[config.mk]
export PLATFORM = ihp-sg13g2
export DESIGN_NAME = hazard_scoreboard
export DESIGN_NICKNAME = d
export VERILOG_FILES = /design/src/rtl/hazard_scoreboard_pkg.sv /design/src/rtl/hazard_scoreboard_operand_match.sv /design/src/rtl/hazard_scoreboard.sv
export SDC_FILE = /design/constraint.sdc
export NUM_CORES = 1
export LEC_CHECK = 0
export ABC_CLOCK_PERIOD_IN_PS = 3800
export BUFFER_PORTS_ARGS = -buffer_cell sg13g2_buf_2
export CAP_MARGIN = 20
export CORE_MARGIN = 18
export CORE_UTILIZATION = 64
export CTS_BUF_LIST = sg13g2_buf_8
export DETAILED_ROUTE_END_ITERATION = 10
export PLACE_DENSITY = 0.92
export SLEW_MARGIN = 20
export SYNTH_ARGS = -nofsm -noshare
export SYNTH_HDL_FRONTEND = slang
export SYNTH_HIERARCHICAL = 1
export SYNTH_SLANG_ARGS = --single-unit
[constraint.sdc]
create_clock -name clock -period 3.8 [get_ports clock]
set_input_delay 0.76 -clock clock [delete_from_list [all_inputs] [get_ports clock]]
set_output_delay 0.76 -clock clock [all_outputs]
set_load 0.01 [all_outputs]
[src/rtl/hazard_scoreboard_pkg.sv]
// hazard_pkg: shared types and constants for the hazard/bypass controller.
//   SEL_RF     - bypass select value meaning "use the register file"
//   SEL_MEM()  - bypass select value meaning "use memory read data at M"
//   slot_t     - one in-flight destination entry {valid, dest, is_load}
//   md_state_t - mult/div occupancy states
package hazard_pkg;

  // Wide enough for any practical register count; narrower register
  // indices are zero-extended before being stored or compared.
  localparam int unsigned DEST_W = 16;

  localparam int unsigned SEL_RF = 0;

  typedef struct packed {
    logic              valid;
    logic [DEST_W-1:0] dest;
    logic              is_load;
  } slot_t;

  typedef enum logic {
    IDLE = 1'b0,
    BUSY = 1'b1
  } md_state_t;

  function automatic int unsigned SEL_MEM(input int unsigned depth);
    return depth + 1;
  endfunction

endpackage

[src/rtl/hazard_scoreboard_operand_match.sv]
// operand_match: resolves one source operand against the in-flight slots.
//   reg_i      - operand register index
//   use_i      - operand is actually read
//   slots_i    - scoreboard slots, index 0 = X (youngest)
//   sel_o      - bypass select (0 = regfile, k = ALU of slot k-1, DEPTH+1 = mem)
//   load_use_o - operand depends on a load still in X: decode must stall
import hazard_pkg::*;

module operand_match #(
  parameter int unsigned DEPTH = 3,
  parameter int unsigned RW    = 5,
  parameter int unsigned SW    = 3
) (
  input  logic [RW-1:0]          reg_i,
  input  logic                   use_i,
  input  slot_t [DEPTH-1:0]      slots_i,
  output logic [SW-1:0]          sel_o,
  output logic                   load_use_o
);

  logic [DEST_W-1:0] regExt;
  assign regExt = DEST_W'(reg_i);

  // Walk from oldest to youngest so the youngest match is the last one
  // assigned and therefore wins.
  always_comb begin
    sel_o      = SW'(SEL_RF);
    load_use_o = 1'b0;
    if (use_i && (reg_i != '0)) begin
      for (int k = int'(DEPTH) - 1; k >= 0; k--) begin
        if (slots_i[k].valid && (slots_i[k].dest == regExt)) begin
          if (slots_i[k].is_load && (k == 0)) begin
            sel_o      = SW'(SEL_RF);
            load_use_o = 1'b1;
          end else if (slots_i[k].is_load && (k == 1)) begin
            sel_o      = SW'(SEL_MEM(DEPTH));
            load_use_o = 1'b0;
          end else begin
            sel_o      = SW'(k + 1);
            load_use_o = 1'b0;
          end
        end
      end
    end
  end

endmodule

[src/rtl/hazard_scoreboard.sv]
// hazard_scoreboard: hazard and bypass controller beside the decode stage.
//   clock, reset_n            - rising-edge clock, async active-low reset
//   fd_*                      - decode-slot instruction fields and flags
//   flush                     - kills the decode instruction
//   md_ready                  - mult/div result valid pulse
//   sel_a, sel_b, sel_d       - operand bypass selects
//   stall                     - hold PC/FD, bubble into X
//   md_busy, md_wb, md_dest   - mult/div occupancy, writeback pulse, dest
//   md_err                    - sticky mult/div timeout flag
import hazard_pkg::*;

module hazard_scoreboard #(
  parameter int unsigned NUM_REGS   = 32,
  parameter int unsigned DEPTH      = 3,
  parameter int unsigned MD_TIMEOUT = 64,
  localparam int unsigned RW = $clog2(NUM_REGS),
  localparam int unsigned SW = $clog2(DEPTH + 2),
  localparam int unsigned CW = $clog2(MD_TIMEOUT + 1)
) (
  input  logic          clock,
  input  logic          reset_n,
  input  logic          fd_valid,
  input  logic [RW-1:0] fd_rs,
  input  logic [RW-1:0] fd_rt,
  input  logic [RW-1:0] fd_rd,
  input  logic          fd_use_s,
  input  logic          fd_use_t,
  input  logic          fd_use_d,
  input  logic          fd_wr,
  input  logic          fd_is_load,
  input  logic          fd_is_md,
  input  logic          flush,
  input  logic          md_ready,
  output logic [SW-1:0] sel_a,
  output logic [SW-1:0] sel_b,
  output logic [SW-1:0] sel_d,
  output logic          stall,
  output logic          md_busy,
  output logic          md_wb,
  output logic [RW-1:0] md_dest,
  output logic          md_err
);

  slot_t [DEPTH-1:0] slots_q, slots_d;
  md_state_t         md_state_q, md_state_d;
  logic [RW-1:0]     md_dest_q, md_dest_d;
  logic [CW-1:0]     md_cnt_q, md_cnt_d;
  logic              md_err_q, md_err_d;

  logic luA, luB, luD;
  logic loadUse, mdStall, mdReadHit, mdWriteHit, mdIssue;

  operand_match #(.DEPTH(DEPTH), .RW(RW), .SW(SW)) u_match_a (
    .reg_i(fd_rs), .use_i(fd_use_s), .slots_i(slots_q), .sel_o(sel_a), .load_use_o(luA)
  );
  operand_match #(.DEPTH(DEPTH), .RW(RW), .SW(SW)) u_match_b (
    .reg_i(fd_rt), .use_i(fd_use_t), .slots_i(slots_q), .sel_o(sel_b), .load_use_o(luB)
  );
  operand_match #(.DEPTH(DEPTH), .RW(RW), .SW(SW)) u_match_d (
    .reg_i(fd_rd), .use_i(fd_use_d), .slots_i(slots_q), .sel_o(sel_d), .load_use_o(luD)
  );

  assign loadUse = luA | luB | luD;

  // While mult/div is outstanding the decode instruction must wait if it
  // touches md_dest in any way or needs the unit itself. md_ready in the
  // same cycle does not release it: the regfile is only written at the edge.
  assign mdReadHit  = (fd_use_s && (fd_rs != '0) && (fd_rs == md_dest_q)) ||
                      (fd_use_t && (fd_rt != '0) && (fd_rt == md_dest_q)) ||
                      (fd_use_d && (fd_rd != '0) && (fd_rd == md_dest_q));
  assign mdWriteHit = fd_wr && (fd_rd != '0) && (fd_rd == md_dest_q);
  assign mdStall    = (md_state_q == BUSY) && (mdReadHit || mdWriteHit || fd_is_md);

  assign stall   = fd_valid && !flush && (loadUse || mdStall);
  assign mdIssue = fd_valid && fd_is_md && !stall && !flush;

  // Mult/div results bypass the slot pipeline, so they never enter slot 0.
  always_comb begin
    slots_d = slots_q;
    slots_d[0].valid   = fd_valid && fd_wr && (fd_rd != '0) && !stall && !flush && !fd_is_md;
    slots_d[0].dest    = DEST_W'(fd_rd);
    slots_d[0].is_load = fd_is_load;
    for (int k = 1; k < int'(DEPTH); k++) begin
      slots_d[k] = slots_q[k-1];
    end
  end

  always_comb begin
    md_state_d = md_state_q;
    md_dest_d  = md_dest_q;
    md_cnt_d   = md_cnt_q;
    md_err_d   = md_err_q;
    md_wb      = 1'b0;
    case (md_state_q)
      IDLE: begin
        if (mdIssue) begin
          md_state_d = BUSY;
          md_dest_d  = fd_rd;
          md_cnt_d   = '0;
        end
      end
      BUSY: begin
        if (md_ready) begin
          md_state_d = IDLE;
          md_wb      = 1'b1;
        end else if (md_cnt_q != CW'(MD_TIMEOUT)) begin
          md_cnt_d = md_cnt_q + 1'b1;
          if (md_cnt_q == CW'(MD_TIMEOUT - 1)) begin
            md_err_d = 1'b1;
          end
        end
      end
      default: md_state_d = IDLE;
    endcase
  end

  always_ff @(posedge clock or negedge reset_n) begin
    if (!reset_n) begin
      slots_q    <= '0;
      md_state_q <= IDLE;
      md_dest_q  <= '0;
      md_cnt_q   <= '0;
      md_err_q   <= 1'b0;
    end else begin
      slots_q    <= slots_d;
      md_state_q <= md_state_d;
      md_dest_q  <= md_dest_d;
      md_cnt_q   <= md_cnt_d;
      md_err_q   <= md_err_d;
    end
  end

  assign md_busy = (md_state_q == BUSY);
  assign md_dest = md_dest_q;
  assign md_err  = md_err_q;

endmodule

After elaboration in Yosys (flattened, before gate mapping)
Cells that the tools add are included.

storage, ports and cells
  register bits = 34
  bits in latches = 0
  RAM bits = 0
  memory bits (read-only) = 0
  output and inout bits = 18
  word-level logic and storage cells = 106
  memories = 0

cells by class
  add/sub/neg operators = 1
  multipliers = 0
  div/mod/pow operators = 0
  order comparisons = 0
  equal/unequal tests = 17
  shift operators = 0
  mux-type cells = 30
  bitwise logic cells = 4
  reduce and logical (&&, ||, !) cells = 42

operators with widths
  cell                 number
  $eq 5x5->1           12
  $mux 3               10
  $logic_and 1x1->1    28
  $mux 7               3
  $reduce_bool 5->1    3
  $pmux 7 s2           1
  $mux 1               12
  $add 7x1->7 const B  1
  $eq 7x6->1 const B   1
  $ne 7x7->1 const B   1
  $mux 2               3
  $logic_or 1x1->1     5
  $ne 2x2->1 const B   2
  $reduce_and 4->1     1
  $logic_not 1->1      3
  $reduce_and 3->1     1
  $ne 2x1->1 const B   1
  $not 1->1            2
  $or 1x1->1           2
  $pmux 1 s2           1
  $reduce_and 2->1     1

Depth between registers and ports, before layout
Gate-level depths: netlist of the first run.

  depth after elaboration = 15
  depth in mapped cells = 10
  depth with buffers taken out = 10

Modules after synthesis
Netlist of the first run, hierarchy kept.

by module, submodules not included
  module             times used  cells each  area each (um^2)  sequential area each (um^2)
  hazard_scoreboard  1           127         2723.4            1714.6
  operand_match      3           48          577.0             0.0

Worst setup path before layout of the first run
OpenSTA, ideal clock, no wires.

  kind = input -> output
  start point = input port fd_rd[2]
  end point = output port stall
  arrival time = 1653 ps
  slack = 1387 ps
  stages = 8
  cell sequence = or4_1 o21ai_1 nand2b_1 nor2_1 or3_1 a21oi_1 nand4_1 nor2b_1

on the way
  elaborated cells on any way between the ends = 17

RTL lines
  what                 RTL line                               RTL
  start, declared      hazard_scoreboard.sv:25                input logic [RW-1:0] fd_rd,
  $eq 5x5->1           hazard_scoreboard_operand_match.sv:31  if (slots_i[k].valid && (slots_i[k].dest == regExt)) begin
  $logic_and 1x1->1    hazard_scoreboard_operand_match.sv:31
  $mux 1               hazard_scoreboard_operand_match.sv:31
  $mux 1 *             hazard_scoreboard_operand_match.sv:29  if (use_i && (reg_i != '0)) begin
  named net luD        hazard_scoreboard.sv:50                logic luA, luB, luD;
  $or 1x1->1 *         hazard_scoreboard.sv:63                assign loadUse = luA | luB | luD;
  $logic_or 1x1->1 *   hazard_scoreboard.sv:74                assign stall = fd_valid && !flush && (loadUse || mdStall);
  $logic_and 1x1->1 *  hazard_scoreboard.sv:74
  end, declared        hazard_scoreboard.sv:37                output logic stall,

Mark *: on every way through the listed nets, which the timed path passes. The rest lies on a longest branch.

Worst setup path in the final report of the first run
  start point = input port fd_rd[0]
  end point = output port stall

The elaborated chain is that of the path after synthesis.

==> flow_summary.yaml, run 1 <==
run_status:
  status: "finished, final reports clean"
route:
  detail-route-antenna-nets: 0
  drt_first_pass_iters: 5
  vias: 2538
  drc_errors: 0
  via_per_inst: 5.90
  wirelength_um: 10900
  wl_per_cell_um: 25.3
  drt_iter0_drc: 265
floorplan:
  die_w_um: 119
  io_pins: 44
  die_area_mm2: 0.0142
  fp.dieH_um: 119
  std_cell_rows: 21
  start_util: 0.672
  taps: 0
  coreArea_mm2: 0.00655
global_route:
  grtUsagemetal3: 0.141
  grt_overflow_total: 0
  grt_max_degree: 9
  use_metal2: 0.317
  grt_first_pass_wirelength_um: 17200
  grt_use_total: 0.111
  antenna_found_initial: 0
  first_global_vias: 2472
  grtUsagemetal4: 0.0115
  top_usage_layer: "Metal2"
place:
  place_inst: 415
  dp_hpwl_um: 7840
  io_buffer_count: 43
  gp_congestion: 0.513
sta:
  rsz0062_at_grt: "no"
  finalSetupTns_ns: 0
  fmax_ghz: 0.346
  hold_viol: 0
  slew_headroom: 0.827
  report.final.slew_viol_count: 0
  tightest_slew_ns: 0.435
  skew_ns: 0.00564
  fin_crit_sh: 0.760
  fin_crit_ns: 2.89
  setup_viol: 0
  drv_fanout: 0
setup_path:
  crit_buf_inv: 2
  start_kind: "primary input"
  crit_chain: "buf_2 > or4_1 > o21ai_1 > nand2b_1 > nor2_1 > or3_1 > a21oi_1 > nand4_1 > nor2b_1 > buf_2"
  path_max_fanout: 8
  cp_slowest_cell: "or4_1"
  critPathRequiredTime_ns: 3.04
  r2r_slack_ns: 2.08
  criticalPathCategory: "in -> out"
  critPathTopFamily: "simple AND/OR/NAND/NOR gates"
  cpMostUsedCell: "buf_2"
  end_kind: "primary output"
  arrival_ns: 2.13
  max_stage_delay_ns: 0.23
clock_network:
  clk_latency_ns: 0.17
  cts_hold_buf: 0
  clock_path_buffers: 2
  ctsResizeCount: 0
  cts.sinks: 34
  cts_setup_buffers: 0
  cts_tree: "done"
  htree_levels: 3
  numCtsBuffers: 9
  cts_root_buffer: "buf_8"
  cts.reportedPaths.clkPinSlew_ns: 0.03
power_and_ir_drop:
  ir_drop_uv: 2310
  p_leak_uw: 0.0867
  pwr-share-clk: 0.293
  pwr_density_cell_mw_per_mm2: 170
  power.internal_uw: 763
  pwr-share-seq: 0.560
  p_comb_frac: 0.147
  p_sw_uw: 222
  netSwitchingFraction: 0.225
synthesis:
  syn_inst: 270
  syn_area_per_cell_um2: 16.3
  synth_warnings: 6
  mappedNetlistArea_mm2: 0.00441
cells_and_area:
  areaGrowthSynthToFinish_pct: 31.2
  diodes: 0
  final_nets: 452
  final_cells: 430
  drive_gt1_frac: 0.167
hold_path:
  hp-class: "reg -> reg"
run:
  maxCapViolations: 0
## metal layers
| metal | routed length (um) | vias up |
|---|---|---|
| Metal2 | 5660 | 1140 |
| Metal5 | 34 | - |
| Metal4 | 1150 | 6 |
| Metal1 | - | 1221 |
| Metal3 | 4020 | 171 |
## metrics by stage
step                      setup WS [ns]  hold slack (ns)  utilization  area (um^2)  power (uW)
after CTS                         0.950            0.231        0.882         5780         978
after global placement             1.08            0.223        0.844         5530         681
after floorplan                    1.39            0.212            -         5120         631
final                             0.913            0.231        0.882         5780         985
after detailed placement           1.03            0.227        0.844         5530         689
after global routing              0.865            0.248        0.882         5780        1020
## power by group through the flow
| stage | logic (uW) | registers, uW | clock network (uW) |
|---|---|---|---|
| 2_1_floorplan | 84.0 | 547 | 0 |
| 3_3_place_gp | 129 | 551 | 0 |
| 3_5_place_dp | 135 | 553 | 0 |
| 4_1_cts | 138 | 551 | 289 |
| 5_1_grt | 156 | 556 | 307 |
| 6_report | 144 | 552 | 289 |
## layout make-up
cell class | instances | area [um^2]
multi-input combinational | 219 | 2640
sequential | 34 | 1670
fill | 219 | 775
tie | 99 | 719
timing repair buffer | 49 | 434
clock buffer | 9 | 212
inverter | 14 | 76.2
clock inverter | 6 | 32.7
## cells in the final DEF, fill, tap and decap left out, types with 6 or more instances in the layout
| cell type | count |
|---|---|
| tielo | 99 |
| buf_2 | 43 |
| xnor2_1 | 34 |
| dfrbpq_1 | 34 |
| xor2_1 | 24 |
| nor4_1 | 20 |
| inv_1 | 20 |
| nor2_1 | 17 |
| o21ai_1 | 15 |
| nand4_1 | 15 |
| nand2b_1 | 13 |
| or4_1 | 11 |
| nand2_1 | 11 |
| nor4_2 | 10 |
| nand3_1 | 9 |
| buf_8 | 9 |
| buf_1 | 6 |
## path summary, 6_finish.rpt
path | from | end | cells after the start
worst min register to register | slots_d[35] | slots_d[53] | 0
worst max-delay path | fd_rd[0] | stall | 10
max in group asynchronous | reset_n | slots_q[38] | 4
worst max register to register | slots_d[20] | md_cnt_q[2] | 10
min in group asynchronous | reset_n | md_err | 1
worst min-delay path | slots_d[35] | slots_d[53] | 0
## flip-flops by register name, indices dropped and copies added (netlist names)
name,count
slots_q,6
md_cnt_q,7
slots_d,14
md_dest,5
md_busy,1
md_err,1
Note: power is estimated with default switching activity, not from simulation.
==> run 2, diff against run 1 <==
ABC_AREA = 1   (was default)
ABC_CLOCK_PERIOD_IN_PS = 2320   (was 3800)
CORE_UTILIZATION = 55   (was 64)
PLACE_DENSITY = 0.82   (was 0.92)
clock period = 2.32 ns   (was 3.8 ns; I/O delays follow)
==> flow_summary.yaml, run 2 <==
run_status:
  status: "finished, final reports clean"
place:
  dp_hpwl_um: 8530
  gp_congestion: 0.546
  io_buffer_count: 43
  place_area_mm2: 0.00634
cells_and_area:
  largest_register_ffs: 14
  final_nets: 620
  areaGrowthSynthToFinish_pct: 26.4
  final_cell_mix: "99 x tielo, 97 x nor2_1, 96 x nand2_1"
  layout_commonest_cell: "tielo"
  diodes: 0
  fin_area_mm2: 0.00658
  finish.utilization: 0.718
  drive_gt1_frac: 0.176
route:
  metal3_length_um: 4460
  vias: 2755
  drt_first_pass_iters: 4
  detail-route-antenna-nets: 0
  drc_errors: 0
  metal2_length_um: 5530
  highest_layer: "Metal4"
  wl_metal4_um: 239
  wl_per_cell_um: 17.1
  via_per_inst: 4.61
  wirelength_um: 10200
  drt_iter0_drc: 85
synthesis:
  synth_warnings: 6
  syn_area_per_cell_um2: 12.0
  syn_inst: 435
  mappedNetlistArea_mm2: 0.00521
power_and_ir_drop:
  ir_drop_uv: 4020
  pwr-share-clk: 0.289
  p_sw_uw: 338
  netSwitchingFraction: 0.217
  pwr_density_cell_mw_per_mm2: 236
  p_comb_frac: 0.153
  pwr-share-seq: 0.559
  power.internal_uw: 1220
  p_leak_uw: 0.183
sta:
  fmax_ghz: 0.505
  hold_viol: 0
  fin_crit_ns: 1.98
  rsz0062_at_grt: "no"
  report.final.slew_viol_count: 0
  tightest_slew_ns: 0.269
  drv_fanout: 0
  skew_ns: 0.00195
  setup_viol: 0
  fin_crit_sh: 0.854
  finalSetupTns_ns: 0
  slew_headroom: 0.893
floorplan:
  taps: 0
  die_area_mm2: 0.0178
  std_cell_rows: 25
  start_util: 0.568
  fp.dieH_um: 133
  coreArea_mm2: 0.00916
  io_pins: 44
  die_w_um: 133
clock_network:
  cts.reportedPaths.clkPinSlew_ns: 0.02
  clk_latency_ns: 0.16
  clock_path_buffers: 2
  cts.sinks: 34
  cts_hold_buf: 0
  numCtsBuffers: 9
  cts_setup_buffers: 0
  cts_tree: "done"
  ctsResizeCount: 0
  cts_root_buffer: "buf_8"
  htree_levels: 3
setup_path:
  start_kind: "primary input"
  end_kind: "primary output"
  criticalPathCategory: "in -> out"
  critPathRequiredTime_ns: 1.86
  path_max_fanout: 7
  arrival_ns: 1.52
global_route:
  grt_use_total: 0.0825
  grt_overflow_total: 0
  grt_max_degree: 9
  first_global_vias: 2710
  grt_first_pass_wirelength_um: 16500
  antenna_found_initial: 0
run:
  maxCapViolations: 0
hold_path:
  hp-class: "reg -> reg"
[run 2: stage by stage]
stage / std cells / hold WS, ns / total power, uW / setup WS [ns]
after floorplan: 533 / 0.206 / 1010 / 0.729
after global placement: 583 / 0.240 / 1100 / 0.366
after detailed placement: 583 / 0.241 / 1100 / 0.371
after CTS: 598 / 0.249 / 1560 / 0.366
after global routing: 598 / 0.266 / 1620 / 0.253
final: 598 / 0.244 / 1560 / 0.338
[run 2: metal layers]
layer   global-route usage  vias up
Metal5                   0        -
Metal4                   0        0
Metal1                   -     1578
Metal2               0.214     1129
Metal3               0.127       48
[run 2: worst max-delay path: stages]
cell     delay, ns
buf_2         0.09
buf_1         0.13
xor2_1        0.12
nor2_1        0.04
nand2_1       0.04
nor2_2        0.05
nand2_2       0.04
nor2_1        0.04
nor3_1        0.20
nand2_1       0.12
and3_1        0.09
buf_2         0.08
[run 2: power by group through the flow]
stage          Combinational, uW  Clock, uW  Sequential, uW
2_1_floorplan                151          0             861
3_3_place_gp                 223          0             873
3_5_place_dp                 229          0             875
4_1_cts                      231        455             869
5_1_grt                      266        483             874
6_report                     237        449             869
[run 2: path summary, 6_finish.rpt]
| check | startpoint | end | slack, ns | cells past startpoint |
|---|---|---|---|---|
| max | fd_rd[3] | stall | 0.34 | 12 |
| min | slots_d[53] | slots_q[53] | 0.24 | 0 |
| max reg2reg | slots_d[19] | md_cnt_q[4] | 0.75 | 11 |
| min reg2reg | slots_d[53] | slots_q[53] | 0.24 | 0 |
| max in group asynchronous | reset_n | slots_q[39] | 1.37 | 3 |
| min in group asynchronous | reset_n | md_dest[1] | 0.50 | 1 |
[run 2: cell type report]
type                    count  area [um^2]
multi-input cells         352         3220
flip-flops and latches     34         1670
tie cells                  99          719
clock buffers               9          212
fillers                   507         2580
clock inverters             6         32.7
inverters                  46          276
repair buffers             52          455
==> run 3, diff against run 2 <==
--- a/config.mk
+++ b/config.mk
@@ -9,10 +9,9 @@
 export ABC_CLOCK_PERIOD_IN_PS = 2320
 export BUFFER_PORTS_ARGS = -buffer_cell sg13g2_buf_2
-export CAP_MARGIN = 20
 export CORE_MARGIN = 18
-export CORE_UTILIZATION = 55
+export CORE_UTILIZATION = 54
 export CTS_BUF_LIST = sg13g2_buf_8
 export DETAILED_ROUTE_END_ITERATION = 10
-export PLACE_DENSITY = 0.82
+export PLACE_DENSITY = 0.81
 export SLEW_MARGIN = 20
 export SYNTH_ARGS = -nofsm -noshare
==> constraint.sdc (replaced) <==
create_clock -name clock -period 2.32 [get_ports clock]
set_input_delay 0.232 -clock clock [delete_from_list [all_inputs] [get_ports clock]]
set_output_delay 0.232 -clock clock [all_outputs]
set_load 0.01 [all_outputs]
==> flow_summary.yaml, run 3 (synthesis gave the netlist of run 2 again) <==
run_status:
  status: "finished, final reports clean"
setup_path:
  path_max_fanout: 8
  end_kind: "flop"
  critPathTopFamily: "simple AND/OR/NAND/NOR gates"
  max_stage_delay_ns: 0.27
  crit_buf_inv: 4
  start_kind: "primary input"
  critPathRequiredTime_ns: 2.36
  crit_chain: "buf_2 > buf_1 > xor2_1 > nor2_1 > nand2_1 > nor2_2 > nand2_2 > nor2_1 > nor3_1 > nand3_1 > buf_1 > buf_1 > nor2_1 > a21oi_1"
  cp_slowest_cell: "nand3_1"
  arrival_ns: 1.69
  criticalPathCategory: "in -> reg"
sta:
  report.final.slew_viol_count: 0
  setup_viol: 0
  fin_crit_ns: 1.65
  fin_crit_sh: 0.711
  hold_viol: 0
  slew_headroom: 0.905
  drv_fanout: 0
  tightest_slew_ns: 0.239
  fmax_ghz: 0.607
  skew_ns: 0.00218
  rsz0062_at_grt: "no"
  hold_ws_ns: 0.154
  finalSetupTns_ns: 0
cells_and_area:
  areaGrowthSynthToFinish_pct: 26.2
  final_nets: 619
  final_cell_mix: "99 x tielo, 97 x nor2_1, 96 x nand2_1"
  drive_gt1_frac: 0.176
  finish.utilization: 0.710
  fin_area_mm2: 0.00657
  largest_register_ffs: 14
  layout_commonest_cell: "tielo"
  diodes: 0
  fillers: 523
route:
  metal2_length_um: 5080
  via_per_inst: 4.65
  wirelength_um: 9980
  drt_first_pass_iters: 4
  wl_metal4_um: 152
  vias: 2779
  drc_errors: 0
  highest_layer: "Metal4"
  drt_iter0_drc: 98
  metal3_length_um: 4750
  detail-route-antenna-nets: 0
  wl_per_cell_um: 16.7
floorplan:
  taps: 0
  fp.dieH_um: 134
  coreArea_mm2: 0.00925
  die_w_um: 134
  die_area_mm2: 0.0180
  start_util: 0.563
  std_cell_rows: 25
  io_pins: 44
global_route:
  first_global_vias: 2768
  antenna_found_initial: 0
  grt_use_total: 0.0803
  grt_max_degree: 9
  grt_first_pass_wirelength_um: 16300
  grt_overflow_total: 0
power_and_ir_drop:
  pwr_density_cell_mw_per_mm2: 238
  p_leak_uw: 0.190
  ir_drop_uv: 4180
hold_path:
  hp-class: "in -> reg"
clock_network:
  cts_tree: "done"
  cts_hold_buf: 0
  cts_setup_buffers: 0
  htree_levels: 3
  cts_root_buffer: "buf_8"
  clock_path_buffers: 2
  ctsResizeCount: 0
  cts.reportedPaths.clkPinSlew_ns: 0.03
  numCtsBuffers: 9
  cts.sinks: 34
  clk_latency_ns: 0.17
place:
  io_buffer_count: 43
  gp_congestion: 0.544
  place_area_mm2: 0.00633
  dp_hpwl_um: 8300
run:
  maxCapViolations: 0
==> run 3: cell count changes in the layout (fill, tap and decap cells not counted) <==
cell   delta
buf_1     -1
==> run 3: path summary, 6_finish.rpt <==
check / cells after the start / end / slack (ns) / from
min in group asynchronous: 1 / slots_d[22] / 0.30 / reset_n
max in group asynchronous: 2 / slots_d[36] / 1.73 / reset_n
max: 14 / md_dest[3] / 0.67 / fd_rd[3]
min: 1 / slots_d[18] / 0.15 / fd_is_load
max reg2reg: 12 / md_dest[3] / 0.69 / slots_d[21]
min reg2reg: 0 / slots_d[53] / 0.25 / slots_d[35]
==> run 3: through the flow <==
stage | total power [uW] | instances | setup slack (ns)
after CTS | 1560 | 597 | 0.696
final | 1560 | 597 | 0.671
after global placement | 1090 | 582 | 0.581
after detailed placement | 1100 | 582 | 0.520
after global routing | 1630 | 597 | 0.501
after floorplan | 1010 | 533 | 1.12
==> run 3: metal layers <==
layer   vias to the layer above  global-route usage
Metal3                       39               0.133
Metal2                     1166               0.195
Metal5                        -                   0
Metal4                        0                   0
Metal1                     1574                   -
==> run 3: area by class of cell <==
type                            instances  area [um^2]  share of cell area
Clock buffer                            9          212              0.0323
Inverter                               46          276              0.0420
Tie cell                               99          719               0.109
Clock inverter                          6         32.7             0.00497
Sequential cell                        34         1670               0.253
Multi-Input combinational cell        352         3220               0.490
Timing Repair Buffer                   51          448              0.0682
==> run 3: power by group <==
| group | total, uW | switching (uW) | internal (uW) |
|---|---|---|---|
| registers | 866 | 40.4 | 825 |
| clock network | 462 | 170 | 292 |
| logic | 237 | 137 | 99.5 |
| total | 1560 | 347 | 1220 |
